[src/rtl/sdp_bist_pkg.sv]
`default_nettype none
// ============================================================================
// Module      : sdp_bist_pkg
// Description : Shared types and helpers for the simple-dual-port memory BIST.
//               Holds the controller state encoding and the checkerboard
//               pattern generator used for the write/compare data.
// Revision    : 1.0 - initial release
// ============================================================================
package sdp_bist_pkg;

    localparam int c_state_w    = 3;
    localparam int c_max_dbits  = 64;

    typedef enum logic [c_state_w-1:0] {
        ST_IDLE  = 3'd0,
        ST_WR0   = 3'd1,
        ST_RD0W1 = 3'd2,
        ST_RD1   = 3'd3,
        ST_DONE  = 3'd4
    } state_t;

    // Alternating pattern: bit i is 1 for even i, 0 for odd i, limited to
    // the lowest 'width' bits (0x55 for an 8-bit word).
    function automatic logic [c_max_dbits-1:0] gen_pattern(input int width);
        logic [c_max_dbits-1:0] p;
        p = '0;
        for (int i = 0; i < c_max_dbits; i++) begin
            if (i < width) begin
                p[i] = (i % 2 == 0);
            end
        end
        return p;
    endfunction

endpackage
`default_nettype wire

[src/rtl/sdp_bist_if.sv]
`default_nettype none
// ============================================================================
// Module      : sdp_bist_if
// Description : Control/status and SDP memory bus of the BIST controller.
//               master : BIST side (drives status and memory address/data)
//               slave  : host/memory side (drives start and read data)
// Ports       : start, busy, done, fail, fail_addr, fail_phase,
//               mem_we, mem_wa, mem_wd, mem_ra, mem_rd
// Revision    : 1.0 - initial release
// ============================================================================
interface sdp_bist_if #(
    parameter int WABITS = 4,
    parameter int WDBITS = 8
);
    logic              start;
    logic              busy;
    logic              done;
    logic              fail;
    logic [WABITS-1:0] fail_addr;
    logic              fail_phase;
    logic              mem_we;
    logic [WABITS-1:0] mem_wa;
    logic [WDBITS-1:0] mem_wd;
    logic [WABITS-1:0] mem_ra;
    logic [WDBITS-1:0] mem_rd;

    modport master (
        input  start, mem_rd,
        output busy, done, fail, fail_addr, fail_phase,
        output mem_we, mem_wa, mem_wd, mem_ra
    );

    modport slave (
        output start, mem_rd,
        input  busy, done, fail, fail_addr, fail_phase,
        input  mem_we, mem_wa, mem_wd, mem_ra
    );
endinterface
`default_nettype wire

[src/rtl/sdp_bist_addr_gen.sv]
`default_nettype none
// ============================================================================
// Module      : sdp_bist_addr_gen
// Description : Loadable up/down address counter with terminal count.
//               The counter saturates at its terminal value (all-ones when
//               counting up, zero when counting down) instead of wrapping.
// Ports       : clk, rst       - clock, synchronous active-high reset
//               i_load/i_load_val - load has priority over counting
//               i_en, i_up     - count enable and direction
//               o_cnt, o_tc    - current address, terminal count reached
// Revision    : 1.0 - initial release
// ============================================================================
module sdp_bist_addr_gen #(
    parameter int WABITS = 4
) (
    input  wire logic              clk,
    input  wire logic              rst,
    input  wire logic              i_load,
    input  wire logic [WABITS-1:0] i_load_val,
    input  wire logic              i_en,
    input  wire logic              i_up,
    output logic      [WABITS-1:0] o_cnt,
    output logic                   o_tc
);
    logic [WABITS-1:0] r_cnt;
    logic              w_tc;

    assign w_tc = i_up ? (r_cnt == {WABITS{1'b1}}) : (r_cnt == '0);

    always_ff @(posedge clk) begin
        if (rst) begin
            r_cnt <= '0;
        end else if (i_load) begin
            r_cnt <= i_load_val;
        end else if (i_en && !w_tc) begin
            r_cnt <= i_up ? (r_cnt + WABITS'(1)) : (r_cnt - WABITS'(1));
        end
    end

    assign o_cnt = r_cnt;
    assign o_tc  = w_tc;
endmodule
`default_nettype wire

[src/rtl/sdp_bist.sv]
`default_nettype none
// ============================================================================
// Module      : sdp_bist
// Description : March-style BIST for a simple-dual-port RAM with one-cycle
//               read latency: write P everywhere (WR0), read-compare P and
//               write ~P ascending (RD0W1), read-compare ~P descending (RD1).
// Ports       : clk, rst - clock, synchronous active-high reset
//               bus      - sdp_bist_if.master (start/busy/done/fail status
//                          and SDP write/read ports)
// Revision    : 1.0 - initial release
// ============================================================================
module sdp_bist
    import sdp_bist_pkg::*;
#(
    parameter int WABITS = 4,
    parameter int WDBITS = 8,
    parameter int RABITS = WABITS,
    parameter int RDBITS = WDBITS
) (
    input  wire logic   clk,
    input  wire logic   rst,
    sdp_bist_if.master  bus
);
    localparam logic [WDBITS-1:0] c_pat = WDBITS'(gen_pattern(WDBITS));

    generate
        if ((RABITS != WABITS) || (RDBITS != WDBITS) || (WDBITS > c_max_dbits)) begin : g_param_err
            $error("sdp_bist: read/write port widths must match and WDBITS <= 64");
        end
    endgenerate

    state_t            r_state, w_state_nxt;
    logic              r_tail, w_tail_nxt;      // extra cycle closing a read phase
    logic              r_cmp_vld, r_cmp_phase;  // read issued last cycle
    logic [WABITS-1:0] r_cmp_addr;
    logic              r_fail, r_fail_phase;
    logic [WABITS-1:0] r_fail_addr;

    logic              w_start_acc, w_mismatch;
    logic              w_cnt_load, w_cnt_en, w_cnt_up, w_cnt_tc;
    logic [WABITS-1:0] w_cnt_load_val, w_cnt;
    logic              w_we;
    logic [WABITS-1:0] w_wa, w_ra;
    logic [WDBITS-1:0] w_wd;

    sdp_bist_addr_gen #(.WABITS(WABITS)) u_addr_gen (
        .clk        (clk),
        .rst        (rst),
        .i_load     (w_cnt_load),
        .i_load_val (w_cnt_load_val),
        .i_en       (w_cnt_en),
        .i_up       (w_cnt_up),
        .o_cnt      (w_cnt),
        .o_tc       (w_cnt_tc)
    );

    always_ff @(posedge clk) begin
        if (rst) begin
            r_state <= ST_IDLE;
            r_tail  <= 1'b0;
        end else begin
            r_state <= w_state_nxt;
            r_tail  <= w_tail_nxt;
        end
    end

    always_comb begin
        w_state_nxt    = r_state;
        w_tail_nxt     = r_tail;
        w_start_acc    = 1'b0;
        w_cnt_load     = 1'b0;
        w_cnt_load_val = '0;
        w_cnt_en       = 1'b0;
        w_cnt_up       = 1'b1;
        w_we           = 1'b0;
        w_wa           = '0;
        w_wd           = '0;
        w_ra           = '0;
        case (r_state)
            ST_IDLE: begin
                w_cnt_load = 1'b1;
                w_tail_nxt = 1'b0;
                if (bus.start) begin
                    w_start_acc = 1'b1;
                    w_state_nxt = ST_WR0;
                end
            end
            ST_WR0: begin
                w_we     = 1'b1;
                w_wa     = w_cnt;
                w_wd     = c_pat;
                // No read is needed here; ~addr keeps the read port off the write address.
                w_ra     = ~w_cnt;
                w_cnt_en = 1'b1;
                if (w_cnt_tc) begin
                    w_cnt_load  = 1'b1;
                    w_state_nxt = ST_RD0W1;
                end
            end
            ST_RD0W1: begin
                // Write-back of ~P trails the read of the same address by one cycle.
                w_we = r_cmp_vld;
                if (r_cmp_vld) begin
                    w_wa = r_cmp_addr;
                    w_wd = ~c_pat;
                end
                if (r_tail) begin
                    w_tail_nxt     = 1'b0;
                    w_cnt_load     = 1'b1;
                    w_cnt_load_val = '1;
                    w_state_nxt    = ST_RD1;
                end else begin
                    w_ra     = w_cnt;
                    w_cnt_en = 1'b1;
                    if (w_cnt_tc) begin
                        w_tail_nxt = 1'b1;
                    end
                end
            end
            ST_RD1: begin
                w_cnt_up = 1'b0;
                if (r_tail) begin
                    w_tail_nxt  = 1'b0;
                    w_state_nxt = ST_DONE;
                end else begin
                    w_ra     = w_cnt;
                    w_cnt_en = 1'b1;
                    if (w_cnt_tc) begin
                        w_tail_nxt = 1'b1;
                    end
                end
            end
            ST_DONE: begin
                w_state_nxt = ST_IDLE;
            end
            default: begin
                w_state_nxt = ST_IDLE;
            end
        endcase
    end

    // Read data returns one cycle after the address, so remember what was read.
    always_ff @(posedge clk) begin
        if (rst) begin
            r_cmp_vld   <= 1'b0;
            r_cmp_phase <= 1'b0;
            r_cmp_addr  <= '0;
        end else begin
            r_cmp_vld   <= ((r_state == ST_RD0W1) || (r_state == ST_RD1)) && !r_tail;
            r_cmp_phase <= (r_state == ST_RD1);
            r_cmp_addr  <= w_cnt;
        end
    end

    assign w_mismatch = r_cmp_vld && (bus.mem_rd != (r_cmp_phase ? ~c_pat : c_pat));

    // Only the first mismatch of a run is recorded.
    always_ff @(posedge clk) begin
        if (rst || w_start_acc) begin
            r_fail       <= 1'b0;
            r_fail_addr  <= '0;
            r_fail_phase <= 1'b0;
        end else if (w_mismatch && !r_fail) begin
            r_fail       <= 1'b1;
            r_fail_addr  <= r_cmp_addr;
            r_fail_phase <= r_cmp_phase;
        end
    end

    assign bus.busy       = (r_state == ST_WR0) || (r_state == ST_RD0W1) || (r_state == ST_RD1);
    assign bus.done       = (r_state == ST_DONE);
    assign bus.fail       = r_fail;
    assign bus.fail_addr  = r_fail_addr;
    assign bus.fail_phase = r_fail_phase;
    assign bus.mem_we     = w_we;
    assign bus.mem_wa     = w_wa;
    assign bus.mem_wd     = w_wd;
    assign bus.mem_ra     = w_ra;
endmodule
`default_nettype wire

[src/flat_wrapper.sv]
// flat-port wrapper written by rule: the top's interface ports become plain ports
module sdp_bist_flat import sdp_bist_pkg::*;
#(
    parameter int WABITS = 4,
    parameter int WDBITS = 8,
    parameter int RABITS = WABITS,
    parameter int RDBITS = WDBITS
)
  (clk, rst, bus_start, bus_mem_rd, bus_busy, bus_done, bus_fail, bus_fail_addr, bus_fail_phase, bus_mem_we, bus_mem_wa, bus_mem_wd, bus_mem_ra);
  sdp_bist_if #(.WABITS(WABITS), .WDBITS(WDBITS)) bus_i ();
  input  wire logic clk;
  input  wire logic rst;
  input wire logic [$bits(bus_i.start)-1:0] bus_start;
  input wire logic [$bits(bus_i.mem_rd)-1:0] bus_mem_rd;
  output wire logic [$bits(bus_i.busy)-1:0] bus_busy;
  output wire logic [$bits(bus_i.done)-1:0] bus_done;
  output wire logic [$bits(bus_i.fail)-1:0] bus_fail;
  output wire logic [$bits(bus_i.fail_addr)-1:0] bus_fail_addr;
  output wire logic [$bits(bus_i.fail_phase)-1:0] bus_fail_phase;
  output wire logic [$bits(bus_i.mem_we)-1:0] bus_mem_we;
  output wire logic [$bits(bus_i.mem_wa)-1:0] bus_mem_wa;
  output wire logic [$bits(bus_i.mem_wd)-1:0] bus_mem_wd;
  output wire logic [$bits(bus_i.mem_ra)-1:0] bus_mem_ra;
  assign bus_i.start = bus_start;
  assign bus_i.mem_rd = bus_mem_rd;
  assign bus_busy = bus_i.busy;
  assign bus_done = bus_i.done;
  assign bus_fail = bus_i.fail;
  assign bus_fail_addr = bus_i.fail_addr;
  assign bus_fail_phase = bus_i.fail_phase;
  assign bus_mem_we = bus_i.mem_we;
  assign bus_mem_wa = bus_i.mem_wa;
  assign bus_mem_wd = bus_i.mem_wd;
  assign bus_mem_ra = bus_i.mem_ra;
  sdp_bist #(.WABITS(WABITS), .WDBITS(WDBITS), .RABITS(RABITS), .RDBITS(RDBITS)) u_core (.clk(clk), .rst(rst), .bus(bus_i));
endmodule
[config.mk]
export PLATFORM = asap7
export DESIGN_NAME = sdp_bist_flat
export DESIGN_NICKNAME = d
export VERILOG_FILES = /design/src/rtl/sdp_bist_pkg.sv /design/src/rtl/sdp_bist_if.sv /design/src/rtl/sdp_bist_addr_gen.sv /design/src/rtl/sdp_bist.sv /design/src/flat_wrapper.sv
export SDC_FILE = /design/constraint.sdc
export NUM_CORES = 1
export LEC_CHECK = 0
export BUFFER_PORTS_ARGS = -buffer_cell BUFx2_ASAP7_75t_R
export CAP_MARGIN = 0
export CORE_MARGIN = 1.5
export CORE_UTILIZATION = 50
export CORNER = BC
export CTS_CLUSTER_SIZE = 16
export DETAILED_ROUTE_END_ITERATION = 10
export PLACE_DENSITY = 0.84
export SETUP_SLACK_MARGIN = 15.0
export SLEW_MARGIN = 0
export SYNTH_ARGS = -nofsm -noshare
export SYNTH_HDL_FRONTEND = slang
export SYNTH_SLANG_ARGS = --single-unit
[constraint.sdc]
# times in ps, capacitances in fF
create_clock -name clk -period 300 [get_ports clk]
set_input_delay 30 -clock clk [delete_from_list [all_inputs] [get_ports clk]]
set_output_delay 30 -clock clk [all_outputs]
set_load 2 [all_outputs]
### After elaboration in Yosys (flattened, before gate mapping)

Index checks and enable logic that the tools add are counted.

* bits in registers: 20
* bits in latches: 0
* memory bits (writable): 0
* ROM bits: 0
* input bits: 11
* output and inout bits: 25
* logic and storage cells: 67
* memories kept: 0

* $add $sub $neg: 2
* multiply operators: 0
* divide/modulo/power cells: 0
* magnitude comparators: 0
* equality and inequality tests: 10
* shifts and indexed selects: 0
* multiplexer cells: 28
* bitwise operators: 1
* reductions and logical operators: 17

Operators with widths (number)
* two-way mux 4 bit: 7
* two-way mux 8 bit: 2
* case mux 4 bit (2 select lines): 2
* case mux 8 bit (2 select lines): 1
* two-way mux 3 bit: 4
* case mux 3 bit (4 select lines): 1
* != test 8 bit: 1
* two-way mux 1 bit: 7
* == test 3 x 2 -> 1 bit, second input constant: 2
* case mux 1 bit (2 select lines): 3
* adder 4 x 1 -> 4 bit, second input constant: 1
* == test 4 bit, second input constant: 1
* logical AND 1 bit: 4
* logical NOT 4 bit: 1
* logical OR 1 bit: 4
* != test 2 x 1 -> 1 bit, second input constant: 2
* != test 2 bit, second input constant: 2
* inverter 4 bit: 1
* AND reduction 4 bit: 1
* nonzero test 2 bit: 2
* subtractor 4 x 1 -> 4 bit, second input constant: 1
* == test 3 x 1 -> 1 bit, second input constant: 1
* == test 3 bit, second input constant: 1
* logical NOT 1 bit: 3
* other kinds (3): 3

### Depth between registers and ports, before layout

Gate-level depths: netlist (run 1).

* depth after elaboration: 6
* mapped depth: 10
* depth with buffers taken out: 9

### Hierarchy

From an unflattened synthesis (run 1), not the netlist that was laid out.

* cell total of the unflattened synthesis: 161
* area, all modules: 18.779 um2

Modules (own cells, without submodules)
* sdp_bist: times used 1, cells an instance 118, area each 13.705 um2, sequential area each 4.666 um2
* sdp_bist_addr_gen: times used 1, cells an instance 43, area each 5.074 um2, sequential area each 1.166 um2

### Worst setup path before layout (run 1)

OpenSTA, ideal clock, no wires.

* kind: register to register
* start: register u_core.r_state[1]
* end: register u_core.u_addr_gen.r_cnt[2], in the netlist u_core.u_addr_gen.o_cnt[2]
* library setup time: 13.2 ps
* arrival time: 212.5 ps
* required time: 286.8 ps
* setup slack: 74.3 ps
* cell stages (with the launch flop): 11
* path buffers: 1
* period minus slack after synthesis: 225.7 ps
* cells stage by stage: DFFHQNx1 BUFx2 INVx2 AND3x1 INVx1 FAx1 XOR2x2 AOI21x1 AO21x1 OA21x2 AOI221x1

* longest elaborated chain between the ends: 5
* elaborated cells between the ends (all ways): 16
* those cells by class: eq/ne (3); mux (8); reduce/logical (5)

RTL lines
* start: declaration: RTL line sdp_bist.sv:32 `state_t r_state, w_state_nxt;`
* start signal: assignment: RTL line sdp_bist.sv:62 `r_state <= w_state_nxt;`
* == test 3 x 2 -> 1 bit: RTL line sdp_bist.sv:79 `case (r_state)`
* two-way mux 1 bit / OR reduction 2 bit (equally long branches)
* two-way mux 1 bit (tied with other cells): RTL line sdp_bist.sv:95 `if (w_cnt_tc) begin`
* case mux 1 bit (3 select lines) / logical AND 1 bit (equally long branches): RTL line sdp_bist.sv:79, sdp_bist_addr_gen.sv:35
* two-way mux 4 bit / nonzero test 2 bit (equally long branches)
* end signal: assignment: RTL line sdp_bist_addr_gen.sv:34 `r_cnt <= i_load_val;`
* end signal: assignment: RTL line sdp_bist_addr_gen.sv:36 `r_cnt <= i_up ? (r_cnt + WABITS'(1)) : (r_cnt - WABITS'(1));`
* end: declaration: RTL line sdp_bist_addr_gen.sv:25 `logic [WABITS-1:0] r_cnt;`

Parallel ways exist; a longest one is shown, timed or not. The select of a mux whose other input is x is not followed.
A chain may end at the register's enable or synchronous reset.

### Final worst setup path (run 1)

* start: register u_core.r_state[0]
* end: output port bus_mem_wa[0]

* longest elaborated chain between the ends: 2
* elaborated cells between the ends (all ways): 3
* those cells by class: eq/ne (2); mux (1)

RTL lines
* == test 3 x 2 -> 1 bit / == test 3 x 1 -> 1 bit (equally long branches): RTL line sdp_bist.sv:79
* case mux 4 bit (2 select lines) *: RTL line sdp_bist.sv:79
* end: declaration: RTL line flat_wrapper.sv:21 `output wire logic [$bits(bus_i.mem_wa)-1:0] bus_mem_wa;`

Mark *: on every way between the ends. The rest lies on a longest branch, timed or not.

==> results.cfg, run 1 <==
[clock_tree]
cts_buffers = 3
post_cts_resized = 0
clk_path_buf_depth = 2
clk_pin_slew_worst_paths_ps = 27
ctsHoldBuffers = 0
cts-root-buf = BUFx2
cts_sinks = 20
clk-insertion-delay-late_ps = 35
cts_tree = built
cts_setup_buffers = 0
htree_levels = 1

[global_routing]
grt_pass1_wl_um = 609
grt_pass1_vias = 1330
overflow = 0
grt.total_usage_pct = 5.42
grt_max_degree = 16

[final_layout]
drive_above_1_share_pct = 39.0
fillerInstances = 192
diodes = 0
final_nets = 200
finalNonFillerCells = 231
area_growth_pct = 15.6

[power]
p_int_mw = 0.129
comb_power_share_pct = 15.4
sw_frac_of_total_pct = 28.1
cellPowerDensity_nw_per_um2 = 8280
power_leakage_nw = 13.2
power_switching_mw = 0.0505
irDropWorstVdd_mv = 2.31
p_seq_share_pct = 57.1
p_clk_share_pct = 27.6

[critical_path]
cp-start-kind = flop
cp.arrival_ps = 208
critPathRequiredTime_ps = 270
criticalPathCategory = flop to output pin
path_max_fanout = 12
end_kind = output pin

[place]
dp.final_hpwl_um = 309
io_buffer_count = 35
placedCellCount = 227
dpl_worst_slack_ps = 75.8
gp_congestion = 0.477

[yosys]
avgSynthCellArea_um2 = 0.117
synthCells = 160
synth_ff_type = DFFHQNx1
synthArstFlopShare_pct = 0
yosysTopAreaCell = DFFHQNx1
yosysWarnings = 1
syn-cell-area_um2 = 18.8
seq_area_frac_synth_pct = 31.0
synth_area_leaders = DFFHQNx1, INVx1, OA211x2
ys_ff_latch = 20
synth_fp_nets = 172
synth_cell_types = 30
synth_top_area_share_pct = 31.0

[sta]
slew_viol_final = 0
timing.final.ws_setup_ps = 61.5
setup_viol = 0
hold_viol = 0
maxSlewHeadroom_pct = 75.7
grt_setup_unrepaired = no
fin_skew_ps = 3.25
fin_crit_sh_pct = 79.5
setup_tns_ps = 0
clock.fmax_ghz = 4.19
tightest_slew_ps = 77.9
period_needed_ps = 238

[status]
status = finished, final reports clean

[route]
final_antenna_net_count = 0
drt-initial-drc-count = 46
vias = 1449
drc = 0
vias_per_cell = 6.27
wl_m3_um = 173
finalWirelength_um = 370
wl_m2_um = 139
firstDrtPassIters = 2
wire_per_inst_um = 1.60
dr_wl_m4_um = 42

[floorplanning]
core_area_um2 = 36.2
dieHeight_um = 9.13
io_pins = 36
fp-row-count = 22
die_area_um2 = 83.4
start_util_pct = 51.9
die_w_um = 9.13

[hold_path]
hp-class = primary input to flop

[job]
max-cap-violations = 0
-- per-layer routing --
layer	GRT usage, %	up-vias	share of wire [%]
M7	0	-	0
M6	0	0	0
M5	1.92	0	3.8
M4	2.38	16	11
M3	10.4	93	47
M2	11.7	750	38
M1	-	590	-
-- Yosys cell counts, drive strengths merged, types with 3 or more instances --
| cell | count |
|---|---|
| OA211 | 9 |
| BUF | 15 |
| DFFHQN | 20 |
| AND4 | 7 |
| AO21 | 10 |
| NOR2 | 11 |
| OR4 | 4 |
| OR3 | 8 |
| AND3 | 5 |
| INV | 31 |
| AND2 | 7 |
| OA21 | 6 |
| OR2 | 4 |
| OAI22 | 3 |
-- cell families after synthesis --
group	share of synthesized area, %
compound gates	26.4
flops	31.0
simple gates	25.5
buf+inv	15.1
xor+xnor	0.853
fa+ha+maj	1.09
-- cell usage in the layout, fill, tap and decap left out, types with 2 or more instances in the layout --
cell type / instances
BUFx2: 38
OR3x1: 8
AND4x1: 7
DFFHQNx1: 20
AOI21x1: 2
OR4x1: 4
AO21x1: 10
BUFx3: 3
NOR2x1: 11
NAND2x1: 2
AO22x1: 2
OA211x2: 9
INVx2: 2
AND3x1: 5
OA21x2: 6
OR2x2: 4
AND2x2: 7
AOI221x1: 2
OAI22x1: 3
AOI211x1: 2
OAI21x1: 2
INVx1: 29
-- path summary, 6_finish.rpt --
kind	startpoint	end	slack [ps]	cells past startpoint
worst min-delay path	rst	u_core.r_cmp_addr[0]$_SDFF_PP0_	12	2
worst max register to register	u_core.r_state[1]$_SDFFE_PP0P_	u_core.u_addr_gen.o_cnt[2]$_SDFFE_PP0P_	68	9
worst min register to register	u_core.bus.fail$_SDFFE_PP0P_	u_core.bus.fail$_SDFFE_PP0P_	49	2
worst max-delay path	u_core.r_state[0]$_SDFFE_PP0P_	bus_mem_wa[0]	62	5
-- power by group through the flow --
| stage | combinational, mW | clock, mW | sequential [mW] |
|---|---|---|---|
| 2_1_floorplan | 0.0211 | 0 | 0.106 |
| 3_3_place_gp | 0.0273 | 0 | 0.107 |
| 3_5_place_dp | 0.0278 | 0 | 0.107 |
| 4_1_cts | 0.0279 | 0.0501 | 0.103 |
| 5_1_grt | 0.0290 | 0.0528 | 0.103 |
| 6_report | 0.0277 | 0.0496 | 0.103 |
-- critical path, stage by stage (launching register included) --
cell and delay [ps]:
DFFHQNx1 44, BUFx3 25, OR3x1 34, INVx1 29, AO22x1 25, BUFx2 15
-- flip-flops by register name, indices dropped and copies added (netlist names) --
register and count:
u_core.r_cmp_phase 1, u_core.r_state 3, u_core.bus.fail_phase 1, u_core.r_tail 1, u_core.r_cmp_addr 4, u_core.r_cmp_vld 1
u_core.bus.fail 1, u_core.bus.fail_addr 4, u_core.u_addr_gen.o_cnt 4
-- final cells by class --
type	instances	area (um^2)	share of cell area [%]
Timing Repair Buffer	38	2.81	13.0
Clock buffer	3	0.219	1.01
Sequential cell	20	5.83	26.8
Tap cell	44	1.28	5.91
Clock inverter	1	0.0729	0.336
Multi-Input combinational cell	94	10.1	46.6
Inverter	31	1.39	6.38
-- metrics by stage --
| stage | instance area (um^2) | hold slack, ps | utilization (%) | total power [mW] |
|---|---|---|---|---|
| 6_report | 21.7 | 12.4 | 59.9 | 0.180 |
| 5_1_grt | 21.7 | 10.7 | 59.9 | 0.185 |
| 4_1_cts | 21.7 | 11.3 | 59.9 | 0.181 |
| 3_5_place_dp | 21.4 | 47.9 | 59.1 | 0.134 |
| 3_3_place_gp | 21.4 | 48.0 | 59.1 | 0.134 |
| 2_1_floorplan | 18.8 | 40.3 | - | 0.127 |
Note: power is estimated with default switching activity, not from simulation.
==> inputs of run 2 (changes only) <==
==> constraint.sdc (replaced) <==
# times in ps, capacitances in fF
create_clock -name clk -period 250 [get_ports clk]
set_input_delay 25 -clock clk [delete_from_list [all_inputs] [get_ports clk]]
set_output_delay 25 -clock clk [all_outputs]
set_load 2 [all_outputs]
==> run 2 against run 1 <==
  * Routed wire length is 1.6% higher
  * Largest cell class unchanged
  * Critical path type unchanged
  * Sequential share of layout area is 0.31 points lower
  * Via count increased by 1.9%
  * Critical endpoint unchanged
==> results.cfg, run 2 (synthesized netlist as in run 1, its figures left out) <==
[global_routing]
grt.total_usage_pct = 5.59
grt_pass1_vias = 1397
grt_max_degree = 16
overflow = 0
grt_pass1_wl_um = 634

[route]
vias = 1477
finalWirelength_um = 376
wl_m3_um = 170
firstDrtPassIters = 4
wl_m2_um = 145
drt-initial-drc-count = 41
final_antenna_net_count = 0
dr_wl_m4_um = 42
vias_per_cell = 6.31
wire_per_inst_um = 1.61
drc = 0

[floorplanning]
dieHeight_um = 9.13
die_w_um = 9.13
io_pins = 36
fp-row-count = 22
start_util_pct = 51.9
die_area_um2 = 83.4
core_area_um2 = 36.2

[clock_tree]
clk-insertion-delay-late_ps = 35
clk_pin_slew_worst_paths_ps = 27
clk_path_buf_depth = 2
cts_sinks = 20
cts_buffers = 3
ctsHoldBuffers = 0
cts-root-buf = BUFx2
cts_tree = built
htree_levels = 1

[final_layout]
fillerInstances = 204
final_common_cell = BUFx2
regArea_um2 = 5.85
drive_above_1_share_pct = 42.1
area_growth_pct = 17.2
fin_util_pct = 60.8
multi_input_area_um2 = 10.1
final_cell_mix = BUFx2, INVx1, DFFHQNx1
final_nets = 203
diodes = 0

[power]
power_leakage_nw = 13.7
power_switching_mw = 0.0595
power.total_mw = 0.215
cellPowerDensity_nw_per_um2 = 9760
sw_frac_of_total_pct = 27.7
p_clk_share_pct = 27.1
comb_power_share_pct = 15.7
p_seq_share_pct = 57.2
p_int_mw = 0.156
irDropWorstVdd_mv = 2.66

[place]
io_buffer_count = 35
dp.final_hpwl_um = 314
gp_congestion = 0.506

[sta]
hold_viol = 0
setup_viol = 0
maxSlewHeadroom_pct = 79.2
period_needed_ps = 228
clock.fmax_ghz = 4.38
slew_viol_final = 0
setup_tns_ps = 0
fin_skew_ps = 2.98
grt_setup_unrepaired = yes
fin_crit_sh_pct = 91.2
tightest_slew_ps = 66.5

[critical_path]
timing.rr.start = u_core.r_state[1]$_SDFFE_PP0P_
critPathRequiredTime_ps = 225
end_kind = output pin
cp.arrival_ps = 203
cp-start-kind = flop
crit_path_end = bus_mem_wa[0]
r2r_slack_ps = 27
crit_path_start = u_core.r_state[1]$_SDFFE_PP0P_
path_max_fanout = 15
criticalPathCategory = flop to output pin
reg2reg_depth = 9
rr_endpoint = u_core.u_addr_gen.o_cnt[2]$_SDFFE_PP0P_

[hold_path]
hp-class = primary input to flop

[job]
max-cap-violations = 0

[status]
status = finished, final reports clean
run 2: changes by cell type in the layout (fill, tap and decap cells not counted), sizes merged:
| cell | before | now |
|---|---|---|
| BUF | 41 | 44 |
run 2: stage by stage:
step / instances / hold WS, ps / cell area [um^2] / setup slack, ps
after floorplan: 160 / 35.3 / 18.8 / 24.3
after global placement: 229 / 46.4 / 21.6 / 32.6
after detailed placement: 229 / 46.7 / 21.6 / 27.9
after CTS: 233 / 6.70 / 21.9 / 18.0
after global routing: 234 / 5.71 / 22.0 / 14.4
final: 234 / 6.63 / 22.0 / 21.9
run 2: power by group through the flow:
| stage | sequential (mW) | clock (mW) | combinational, mW |
|---|---|---|---|
| 2_1_floorplan | 0.127 | 0 | 0.0253 |
| 3_3_place_gp | 0.128 | 0 | 0.0333 |
| 3_5_place_dp | 0.128 | 0 | 0.0337 |
| 4_1_cts | 0.123 | 0.0588 | 0.0339 |
| 5_1_grt | 0.123 | 0.0628 | 0.0354 |
| 6_report | 0.123 | 0.0583 | 0.0338 |
run 2: metal layers:
metal / GRT usage [%] / share of wire [%]
M3: 10.1 / 45
M7: 0 / 0
M6: 0 / 0
M2: 12.6 / 39
M5: 2.27 / 4.8
M4: 2.38 / 11
run 2: cell type report:
class	count	share of cell area (%)
clock buffers	3	0.993
clock inverters	1	0.331
inverters	31	6.35
multi-input cells	94	46.1
flip-flops and latches	20	26.5
well taps	44	5.82
repair buffers	41	13.9
run 2: worst min path at each step:
stage	start	endpoint	slack, ps	cells after the start
2_1_floorplan	rst	u_core.r_state[0]$_SDFFE_PP0P_	35	2
3_3_place_gp	rst	u_core.r_cmp_addr[1]$_SDFF_PP0_	46	2
3_5_place_dp	rst	u_core.r_cmp_addr[1]$_SDFF_PP0_	47	2
4_1_cts	rst	u_core.r_cmp_addr[2]$_SDFF_PP0_	7	2
5_1_grt	rst	u_core.r_cmp_addr[1]$_SDFF_PP0_	6	2
6_report	rst	u_core.r_cmp_addr[0]$_SDFF_PP0_	7	2
run 2: critical path: stages (launching register included):
cell      delay (ps)
DFFHQNx1          45
BUFx3             26
OR4x1             40
INVx1             21
AO22x1            18
BUFx2             15
run 2: what timing repair did:
action	4_1_cts	5_1_grt
setup buffers	0	1
setup endpoints to repair	6	7
resized for setup	2	2
pin swaps	0	0
